===== config.mk =====
export PLATFORM = ihp-sg13g2
export DESIGN_NAME = systolic_skew_feeder_flat
export DESIGN_NICKNAME = d
export VERILOG_FILES = /design/src/rtl/systolic_skew_feeder_if.sv /design/src/rtl/systolic_skew_feeder.sv /design/src/flat_wrapper.sv
export SDC_FILE = /design/constraint.sdc
export NUM_CORES = 2
export LEC_CHECK = 0
export ABC_CLOCK_PERIOD_IN_PS = 800
export BUFFER_PORTS_ARGS = -buffer_cell sg13g2_buf_2
export CORE_ASPECT_RATIO = 0.5
export CORE_MARGIN = 35
export CORE_UTILIZATION = 45
export CTS_BUF_LIST = sg13g2_buf_4 sg13g2_buf_8
export CTS_CLUSTER_SIZE = 5
export DETAILED_ROUTE_END_ITERATION = 8
export GPL_ROUTABILITY_DRIVEN = 0
export PLACE_DENSITY = 0.69
export SLEW_MARGIN = 20
export SYNTH_ARGS = -nofsm -noshare
export SYNTH_HDL_FRONTEND = slang
export SYNTH_SLANG_ARGS = --single-unit

===== constraint.sdc =====
create_clock -name clk -period 0.8 [get_ports clk]
set_input_delay 0.12 -clock clk [delete_from_list [all_inputs] [get_ports clk]]
set_output_delay 0.12 -clock clk [all_outputs]
set_load 0.01 [all_outputs]

===== src/rtl/systolic_skew_feeder_if.sv =====
// Activation vector stream into the skew feeder: one vector per beat,
// valid/ready handshake, with an end-of-frame marker.
interface systolic_skew_feeder_if #(
  parameter int PE_ARRAY_H    = 32,
  parameter int IN_DATA_WIDTH = 8
);
  logic                                    vec_vld;
  logic                                    vec_rdy;
  logic                                    vec_last;
  logic [0:PE_ARRAY_H-1][IN_DATA_WIDTH-1:0] vec_data;

  modport master (output vec_vld, output vec_last, output vec_data, input  vec_rdy);
  modport slave  (input  vec_vld, input  vec_last, input  vec_data, output vec_rdy);
endinterface


===== src/rtl/systolic_skew_feeder.sv =====
// Row-skewing activation feeder for the systolic PE mesh. Row r of each
// accepted vector is delayed by r extra cycles so the mesh sees a diagonal
// wavefront. After the last vector of a frame the skew lines are flushed with
// zero bubbles and o_done pulses when the last row's last element is out.
module systolic_skew_feeder #(
  parameter int PE_ARRAY_H    = 32,
  parameter int IN_DATA_WIDTH = 8
) (
  input  logic                                    clk,
  input  logic                                    rst,
  systolic_skew_feeder_if.slave                   vec_if,
  output logic [0:PE_ARRAY_H-1][IN_DATA_WIDTH-1:0] o_left_data,
  output logic [0:PE_ARRAY_H-1]                    o_left_vld,
  output logic                                    o_busy,
  output logic                                    o_done
);

  localparam int CNT_W = $clog2(PE_ARRAY_H);

  typedef enum logic [1:0] {
    IDLE   = 2'd0,
    STREAM = 2'd1,
    FLUSH  = 2'd2
  } state_e;

  state_e           state_q, state_d;
  logic [CNT_W-1:0] cnt_q, cnt_d;
  logic             done_q, done_d;
  logic             accept;

  // Ready depends on state alone, so there is no path from vec_vld to vec_rdy.
  assign vec_if.vec_rdy = (state_q != FLUSH);
  assign accept         = vec_if.vec_vld && vec_if.vec_rdy;
  assign o_busy         = (state_q != IDLE);
  assign o_done         = done_q;

  // Frame sequencing: stream until the last vector, then hold off input for
  // H-1 cycles while the deepest row drains; leave FLUSH on the edge that takes
  // the counter to 0, which is also when the last row's last element lands.
  always_comb begin
    state_d = state_q;
    cnt_d   = cnt_q;
    done_d  = 1'b0;
    unique case (state_q)
      IDLE, STREAM: begin
        if (accept) begin
          if (vec_if.vec_last) begin
            state_d = FLUSH;
            cnt_d   = CNT_W'(PE_ARRAY_H - 1);
          end else begin
            state_d = STREAM;
          end
        end
      end
      FLUSH: begin
        cnt_d = cnt_q - CNT_W'(1);
        if (cnt_q == CNT_W'(1)) begin
          state_d = IDLE;
          done_d  = 1'b1;
        end
      end
      default: state_d = IDLE;
    endcase
  end

  // State, flush counter and completion pulse registers.
  always_ff @(posedge clk or negedge rst) begin
    if (!rst) begin
      state_q <= IDLE;
      cnt_q   <= '0;
      done_q  <= 1'b0;
    end else begin
      state_q <= state_d;
      cnt_q   <= cnt_d;
      done_q  <= done_d;
    end
  end

  for (genvar r = 0; r < PE_ARRAY_H; r++) begin : g_row
    logic [r:0]                    vld_q, vld_d;
    logic [r:0][IN_DATA_WIDTH-1:0] data_q, data_d;

    // Stage 0 takes the new element (or a zero bubble); later stages shift.
    always_comb begin
      vld_d     = vld_q;
      data_d    = data_q;
      vld_d[0]  = accept;
      data_d[0] = accept ? vec_if.vec_data[r] : '0;
      for (int s = 1; s <= r; s++) begin
        vld_d[s]  = vld_q[s-1];
        data_d[s] = data_q[s-1];
      end
    end

    // Skew chain for row r: reset discards anything partially skewed.
    always_ff @(posedge clk or negedge rst) begin
      if (!rst) begin
        vld_q  <= '0;
        data_q <= '0;
      end else begin
        vld_q  <= vld_d;
        data_q <= data_d;
      end
    end

    assign o_left_vld[r]  = vld_q[r];
    assign o_left_data[r] = data_q[r];
  end

endmodule


===== src/flat_wrapper.sv =====
// flat-port wrapper written by rule: the top's interface ports become plain ports
module systolic_skew_feeder_flat 
#(
  parameter int PE_ARRAY_H    = 32,
  parameter int IN_DATA_WIDTH = 8
)
  (clk, rst, o_left_data, o_left_vld, o_busy, o_done, vec_if_vec_vld, vec_if_vec_last, vec_if_vec_data, vec_if_vec_rdy);
  systolic_skew_feeder_if #(.PE_ARRAY_H(PE_ARRAY_H), .IN_DATA_WIDTH(IN_DATA_WIDTH)) vec_if_i ();
  input  logic clk;
  input  logic rst;
  output logic [0:PE_ARRAY_H-1][IN_DATA_WIDTH-1:0] o_left_data;
  output logic [0:PE_ARRAY_H-1] o_left_vld;
  output logic o_busy;
  output logic o_done;
  input wire logic [$bits(vec_if_i.vec_vld)-1:0] vec_if_vec_vld;
  input wire logic [$bits(vec_if_i.vec_last)-1:0] vec_if_vec_last;
  input wire logic [$bits(vec_if_i.vec_data)-1:0] vec_if_vec_data;
  output wire logic [$bits(vec_if_i.vec_rdy)-1:0] vec_if_vec_rdy;
  assign vec_if_i.vec_vld = vec_if_vec_vld;
  assign vec_if_i.vec_last = vec_if_vec_last;
  assign vec_if_i.vec_data = vec_if_vec_data;
  assign vec_if_vec_rdy = vec_if_i.vec_rdy;
  systolic_skew_feeder #(.PE_ARRAY_H(PE_ARRAY_H), .IN_DATA_WIDTH(IN_DATA_WIDTH)) u_core (.clk(clk), .rst(rst), .vec_if(vec_if_i), .o_left_data(o_left_data), .o_left_vld(o_left_vld), .o_busy(o_busy), .o_done(o_done));
endmodule

===== ihp-sg13g2_excerpts/config.mk =====
# Some lines of ihp-sg13g2/config.mk
# A value set with ?= is a default, which the design's own settings replace.
export DONT_USE_CELLS += \
sg13g2_lgcp_1 \
sg13g2_sighold \
sg13g2_slgcp_1 \
sg13g2_dfrbp_2
export MIN_ROUTING_LAYER    ?= Metal2
export MAX_ROUTING_LAYER    ?= Metal5

===== ihp-sg13g2_excerpts/tech.lef =====
# Some lines of ihp-sg13g2/lef/sg13g2_tech.lef
LAYER Metal2
  TYPE ROUTING ;
  DIRECTION VERTICAL ;
  PITCH 0.48 ;
  WIDTH 0.20 ;
END Metal2
LAYER Metal3
  TYPE ROUTING ;
  DIRECTION HORIZONTAL ;
  PITCH 0.42 ;
  WIDTH 0.20 ;
END Metal3
LAYER Metal4
  TYPE ROUTING ;
  DIRECTION VERTICAL ;
  PITCH 0.48 ;
  WIDTH 0.20 ;
END Metal4
LAYER Metal5
  TYPE ROUTING ;
  DIRECTION HORIZONTAL ;
  PITCH 0.42 ;
  WIDTH 0.20 ;
END Metal5
# Some lines of ihp-sg13g2/lef/sg13g2_stdcell.lef
SITE CoreSite
  CLASS CORE ;
  SIZE 0.48 BY 3.78 ;
END CoreSite

===== ihp-sg13g2_excerpts/setRC.tcl =====
# Some lines of ihp-sg13g2/setRC.tcl
# kohm/um and pF/um, for estimates until the routed wires are extracted.
set_layer_rc -layer Metal2 -resistance 2.53519E-03 -capacitance 1.69121E-04
set_layer_rc -layer Metal3 -resistance 1.54329E-03 -capacitance 1.82832E-04
set_layer_rc -layer Metal4 -resistance 6.31424E-04 -capacitance 1.66454E-04
set_layer_rc -layer Metal5 -resistance 6.84051E-04 -capacitance 8.57431E-05
set_wire_rc -signal -resistance 2.07259E-03 -capacitance 1.73072E-04
set_wire_rc -clock -resistance 2.48603E-03 -capacitance 1.44812E-04

===== ihp-sg13g2_excerpts/cells.lib =====
/* Parts of the Liberty data used for synthesis and timing (excerpt, values as in the source).
   Cells: for some kinds of gate, the type with the most total area after synthesis. Some cells of
   the worst setup path after synthesis are included. Delay tables are given for some arcs of that
   path, cut to the rows and columns near its slews and loads. Of an arc's conditions, only those
   that set its delay on the path are kept. Further tables are examples, with their first few index
   points only. Other cells, attributes and tables are omitted. */
/* ihp-sg13g2/lib/sg13g2_stdcell_typ_1p20V_25C.lib */
library (sg13g2_stdcell_typ_1p20V_25C) {
  delay_model : table_lookup;
  capacitive_load_unit (1,pf);
  leakage_power_unit : "1pW";
  time_unit : "1ns";
  voltage_unit : "1V";
  nom_temperature : 25;
  nom_voltage : 1.2;
  operating_conditions (sg13g2_stdcell_typ_1p20V_25C) {
    process : 1;
    temperature : 25;
    voltage : 1.2;
  }
  lu_table_template (TIMING_DELAY_7x7ds1) {
    variable_1 : input_net_transition;
    variable_2 : total_output_net_capacitance;
  }
  power_lut_template (passive_POWER_7x1ds1) {
    variable_1 : input_transition_time;
  }
  cell (sg13g2_and2_1) {
    area : 9.072;
    cell_leakage_power : 137.61;
    pin (X) {
      direction : "output";
      function : "(A*B)";
    }
    pin (A) {
      direction : "input";
      capacitance : 0.00254256;
    }
    pin (B) {
      direction : "input";
      capacitance : 0.00253612;
    }
  }
  cell (sg13g2_buf_8) {
    area : 23.5872;
    cell_leakage_power : 692.69;
    pin (X) {
      direction : "output";
      function : "A";
      timing () {
        related_pin : "A";
        timing_sense : positive_unate;
        timing_type : combinational;
        cell_fall (TIMING_DELAY_7x7ds1) {
          index_1 ("0.0186, 0.0966, 0.174");
          index_2 ("0.001, 0.1872, 0.312");
          values ( \
            "0.0630408, 0.128584, 0.164302", \
            "0.100198, 0.166951, 0.202729", \
            "0.124937, 0.193854, 0.229647" \
          );
        }
      }
    }
    pin (A) {
      direction : "input";
      capacitance : 0.00856578;
    }
  }
  cell (sg13g2_dfrbpq_1) {
    area : 48.9888;
    cell_leakage_power : 510.516;
    pin (Q) {
      direction : "output";
      function : "IQ";
      timing () {
        related_pin : "CLK";
        timing_sense : non_unate;
        timing_type : rising_edge;
        cell_fall (TIMING_DELAY_7x7ds1) {
          index_1 ("0.0186, 0.0966");
          index_2 ("0.001, 0.0234");
          values ( \
            "0.154285, 0.209118", \
            "0.191894, 0.246853" \
          );
        }
      }
    }
    pin (CLK) {
      direction : "input";
      capacitance : 0.00276968;
      internal_power () {
        rise_power (passive_POWER_7x1ds1) {
          index_1 ("0.0186, 0.0966");
          values ( \
            "0.0110468, 0.0106605" \
          );
        }
      }
    }
    pin (D) {
      direction : "input";
      capacitance : 0.00141962;
    }
    pin (RESET_B) {
      direction : "input";
      capacitance : 0.00508666;
    }
    ff (IQ,IQN) {
      clear : "RESET_B'";
      clocked_on : "CLK";
      next_state : "D";
    }
  }
  cell (sg13g2_mux2_1) {
    area : 18.144;
    pin (X) {
      direction : "output";
      function : "(!S*A0)+(S*A1)";
      timing () {
        related_pin : "S";
        timing_sense : negative_unate;
        timing_type : combinational;
        when : "(A0 * !A1)";
        cell_fall (TIMING_DELAY_7x7ds1) {
          index_1 ("0.0966, 0.174");
          index_2 ("0.001, 0.0234, 0.039");
          values ( \
            "0.171992, 0.237997, 0.274246", \
            "0.193266, 0.259153, 0.295551" \
          );
        }
      }
    }
    pin (A0) {
      direction : "input";
      capacitance : 0.00278055;
    }
    pin (A1) {
      direction : "input";
      capacitance : 0.00288461;
    }
    pin (S) {
      direction : "input";
      capacitance : 0.00505031;
    }
  }
  cell (sg13g2_mux2_2) {
    area : 19.9584;
    cell_leakage_power : 309.292;
    pin (X) {
      direction : "output";
      function : "(!S*A0)+(S*A1)";
    }
    pin (A0) {
      direction : "input";
      capacitance : 0.00277208;
    }
    pin (A1) {
      direction : "input";
      capacitance : 0.00287527;
    }
    pin (S) {
      direction : "input";
      capacitance : 0.00504218;
    }
  }
  cell (sg13g2_nand2b_1) {
    area : 9.072;
    cell_leakage_power : 128.618;
    pin (Y) {
      direction : "output";
      function : "!(!A_N*B)";
    }
    pin (A_N) {
      direction : "input";
      capacitance : 0.00224218;
    }
    pin (B) {
      direction : "input";
      capacitance : 0.00302537;
    }
  }
  cell (sg13g2_nor4_1) {
    area : 10.8864;
    pin (Y) {
      direction : "output";
      function : "!(A+B+C+D)";
      timing () {
        related_pin : "C";
        timing_sense : negative_unate;
        timing_type : combinational;
        cell_rise (TIMING_DELAY_7x7ds1) {
          index_1 ("0.0186, 0.0966");
          index_2 ("0.001, 0.0234");
          values ( \
            "0.0976314, 0.364548", \
            "0.121566, 0.390387" \
          );
        }
      }
    }
    pin (A) {
      direction : "input";
      capacitance : 0.00298675;
    }
    pin (B) {
      direction : "input";
      capacitance : 0.003003;
    }
    pin (C) {
      direction : "input";
      capacitance : 0.00297233;
    }
    pin (D) {
      direction : "input";
      capacitance : 0.00283259;
    }
  }
}

### Use of the excerpt's cells after synthesis

Cells by type
* dfrbpq_1: number 4264, area of all instances 208888.2 µm²
* and2_1: number 257, area of all instances 2331.5 µm²
* buf_8: number 26, area of all instances 613.3 µm²
* mux2_2: number 2, area of all instances 39.9 µm²
* mux2_1: number 2, area of all instances 36.3 µm²
* nand2b_1: number 3, area of all instances 27.2 µm²
* nor4_1: number 2, area of all instances 21.8 µm²
* types not in the excerpt (14): number 23, area of all instances 281.2 µm²
* total: number 4579, area of all instances 212239.4 µm²

### Cell delays on the worst setup path before layout

Ideal clock, no wire load.

* path type: register to register
* clock arrival at the launching flip-flop: 0.0000 ns

Arc by arc
* dfrbpq_1: pins CLK -> Q, transitions rise -> fall, input transition 0.0000 ns, load 0.0073 pF, cell delay 0.1607 ns, output arrival 0.1607 ns
* nand2b_2: pins A_N -> Y, transitions fall -> fall, input transition 0.0326 ns, load 0.0109 pF, cell delay 0.1136 ns, output arrival 0.2743 ns
* buf_8: pins A -> X, transitions fall -> fall, input transition 0.0526 ns, load 0.0384 pF, cell delay 0.0925 ns, output arrival 0.3668 ns
* nor4_1: pins C -> Y, transitions fall -> rise, input transition 0.0309 ns, load 0.0051 pF, cell delay 0.1503 ns, output arrival 0.5170 ns
* mux2_1: pins S -> X, transitions rise -> fall, input transition 0.1487 ns, load 0.0014 pF, cell delay 0.1876 ns, output arrival 0.7046 ns

* arrival time: 0.7046 ns
* data required time: 0.6783 ns
* setup slack: -0.0263 ns

==> results_dict.tcl <==
set metrics [dict create \
    crit_fanout 6 \
    cp_cell_sequence "nand2b_2, buf_1, and2_2, buf_16, buf_16, buf_8, buf_16, buf_16, buf_16, buf_16, and2_1" \
    vias 46000 \
    p_switching_w 0.0719 \
    grt_overflow 0 \
    first_pass_iters 5 \
    antenna_found_initial 4 \
    p_sw_share_pct 13.9 \
    final_hold_viol_count 0 \
    grt_pass1_wl_mm 423 \
    die_h_um 556 \
    grt_start_max_net_pins 17 \
    syn-num-nets 4839 \
    drv_fanout 8 \
    pwr-share-comb_pct 4.0 \
    syn-instance-count 4579 \
    place_hpwl_mm 168 \
    final_nets 7846 \
    vdd_drop_max_v 0.0241 \
    critPathMaxStageDelay_ns 0.19 \
    finalCritPeriodShare_pct 157 \
    end_kind "flip-flop" \
    critPathMostFrequentCell "buf_16" \
    power.internal_w 0.444 \
    drive_above_1_share_pct 31.8 \
    core.rowCount 127 \
    ant_nets 0 \
    p_leak_nw 15200 \
    syn_to_final_growth_pct 26.6 \
    drtIter0Drc 2183 \
    max_freq_mhz 798 \
    skew_ns 0.0270 \
    maxCapViolCount 0 \
    drc 0 \
    status "finished with violations" \
    rsz0062_at_grt "yes" \
    synth_area_mm2 0.212 \
    dieArea_mm2 0.579 \
    cts-buffers-inserted 990 \
    powerDensity_mw_per_mm2 1920 \
    path_clk_slew_ns 0.03 \
    report.final.slew_viol_count 0 \
    post-route-min-period_ns 1.25 \
    relSlewSlack_pct 86.9 \
    ys_seq_area_share_pct 98.4 \
    track_usage_pct 6.12 \
    path_buf_inv 8 \
    setup_slack_ns -0.452 \
    setup_viol 553 \
    total_power_w 0.516 \
    power_frac_seq_pct 66.5 \
    hold_path_class "in -> reg" \
    tightestPinTransition_ns 0.327 \
    clk_latency_ns 0.56 \
    cp.required_ns 1.23 \
    avgSynthCellArea_um2 46.4 \
    fin_util_pct 57.6 \
    violations "fanout limit, setup timing" \
    core_area_mm2 0.466 \
    wl_per_cell_um 37.9 \
    cts_buffer_depth 4 \
    clkPwrFrac_pct 29.5 \
    synth_warnings 1 \
    cpMaxStageDelayCell "dfrbpq_2" \
    drt_wl_total_mm 289 \
    tns_ns -130.38 \
    cts_tree "done" \
    grt_pass1_vias 50900 \
    ctsHtreeMaxLevel 7 \
    fin_hold_ws_ns 0.171 \
    clock_sinks 4264 \
    n_tap_cell 0 \
    crit_type "reg -> reg" \
    critPathLaunchType "flip-flop" \
    die_x_mm 1.04 \
    yosysUniqueCellTypes 21 \
    num_io_pins 551 \
    port_buffers 550 \
    worstPathArrival_ns 1.69 \
    start_util_pct 45.5 \
    drt-vias-per-instance 6.03 \
    ys_ff_latch 4264 \
    critPathTopFamily "buffers and inverters" \
    cts_root_buffer "buf_8" \
]
==> power groups by stage <==
stage / clock network (W) / registers [W] / logic [W]
5_1_grt: 0.163 / 0.345 / 0.0218
4_1_cts: 0.152 / 0.343 / 0.0189
6_report: 0.152 / 0.343 / 0.0206
3_3_place_gp: 0 / 0.344 / 0.0119
3_5_place_dp: 0 / 0.344 / 0.0122
2_1_floorplan: 0 / 0.342 / 0.00245
==> stage by stage <==
step	area [um^2]	worst slack, ns	instances
after floorplan	212000	0.000484	4579
after global placement	230000	-0.493	6011
after detailed placement	230000	-0.694	6025
after CTS	267000	-0.559	7584
after global routing	269000	-0.643	7628
final	269000	-0.452	7630
==> area by class of cell <==
type,count,area [um^2]
antenna,2,10.9
clock buffer,1033,24400
clock inverter,1,5.44
fill,19400,197000
inverter,3,16.3
multi-input combinational,281,2680
sequential,4264,209000
timing repair buffer,2046,32400
==> metal layers <==
metal	track usage, %	wire length [um]	up-vias
Metal1	-	-	24500
Metal5	0	3	-
Metal3	7.48	93500	316
Metal4	0.0977	3130	2
Metal2	17.9	192000	21200
==> tightest hold or removal path, cell delays in order <==
cell           delay [ns]
dlygate4sd3_1        0.36
buf_2                0.10
and2_1               0.08
==> worst paths after layout <==
check,endpoint,startpoint,cells past startpoint,slack [ns]
max in group asynchronous,u_core.g_row[29].data_d[172],rst,8,0.02
hold reg to reg,u_core.g_row[18].data_d[83],u_core.g_row[18].data_d[75],0,0.17
hold / removal,u_core.g_row[16].data_d[10],vec_if_vec_data[122],3,0.17
setup reg to reg,u_core.g_row[20].data_d[13],u_core.state_q[0],11,-0.45
min in group asynchronous,u_core.g_row[13].data_d[79],rst,3,0.19
setup / recovery,u_core.g_row[20].data_d[13],u_core.state_q[0],11,-0.45
==> sequential cells by signal, indices dropped and copies added (netlist names) <==
name                 flops
u_core.g_row.data_d   3968
u_core.g_row.data_q      8
u_core.o_left_data     248
u_core.cnt_q             5
u_core.g_row.vld_q      32
u_core.state_q           2
u_core.o_done            1
==> placed cells by master, fill, tap and decap left out <==
cell / netlist / layout
and2_1: 257 / 227
o21ai_1: 2 / 2
buf_4: 0 / 59
and2_2: 0 / 30
nor2b_1: 1 / 1
nor4_2: 0 / 1
nor4_1: 2 / 1
nand3b_1: 1 / 1
a21oi_2: 0 / 1
inv_1: 3 / 4
antennanp: 0 / 2
nand3_1: 1 / 1
a21oi_1: 2 / 1
nor3_1: 1 / 1
buf_1: 1 / 350
buf_2: 2 / 536
mux2_2: 2 / 2
nand2_1: 3 / 3
mux2_1: 2 / 2
dfrbpq_2: 0 / 175
buf_16: 2 / 89
or3_2: 1 / 1
nand2b_1: 3 / 3
dlygate4sd3_1: 0 / 515
buf_8: 26 / 1530
dfrbpq_1: 4264 / 4089
nand2b_2: 1 / 1
or2_2: 2 / 2
==> synth_stat cells <==
master    instances  area [um^2]
inv_1             3         16.3
buf_1             1         7.26
nor2b_1           1         9.07
mux2_2            2         39.9
buf_2             2         18.1
a21oi_1           2         18.1
mux2_1            2         36.3
dfrbpq_1       4264       209000
nor4_1            2         21.8
buf_8            26          613
nand2b_2          1         14.5
and2_1          257         2330
or2_2             2         21.8
nand2b_1          3         27.2
nor3_1            1         9.07
nand3b_1          1         12.7
nand3_1           1         9.07
o21ai_1           2         18.1
buf_16            2         90.7
nand2_1           3         21.8
or3_2             1         14.5
==> cell families after synthesis <==
group / synth area share [%]
flip-flops: 98.4
AO/OA/AOI/OAI: 0.0171
AND/OR/NAND/NOR: 1.17
multiplexers: 0.0359
buffers and inverters: 0.351
==> repair_timing <==
action / in CTS / in global routing
endpoints found under the setup margin: 558 / 561
resized for setup: 442 / 211
hold endpoints to repair: 264 / 22
pin swaps: 192 / 8
hold buffers: 493 / 22
setup buffers: 35 / 48
Power figures use the tool's default switching activity.
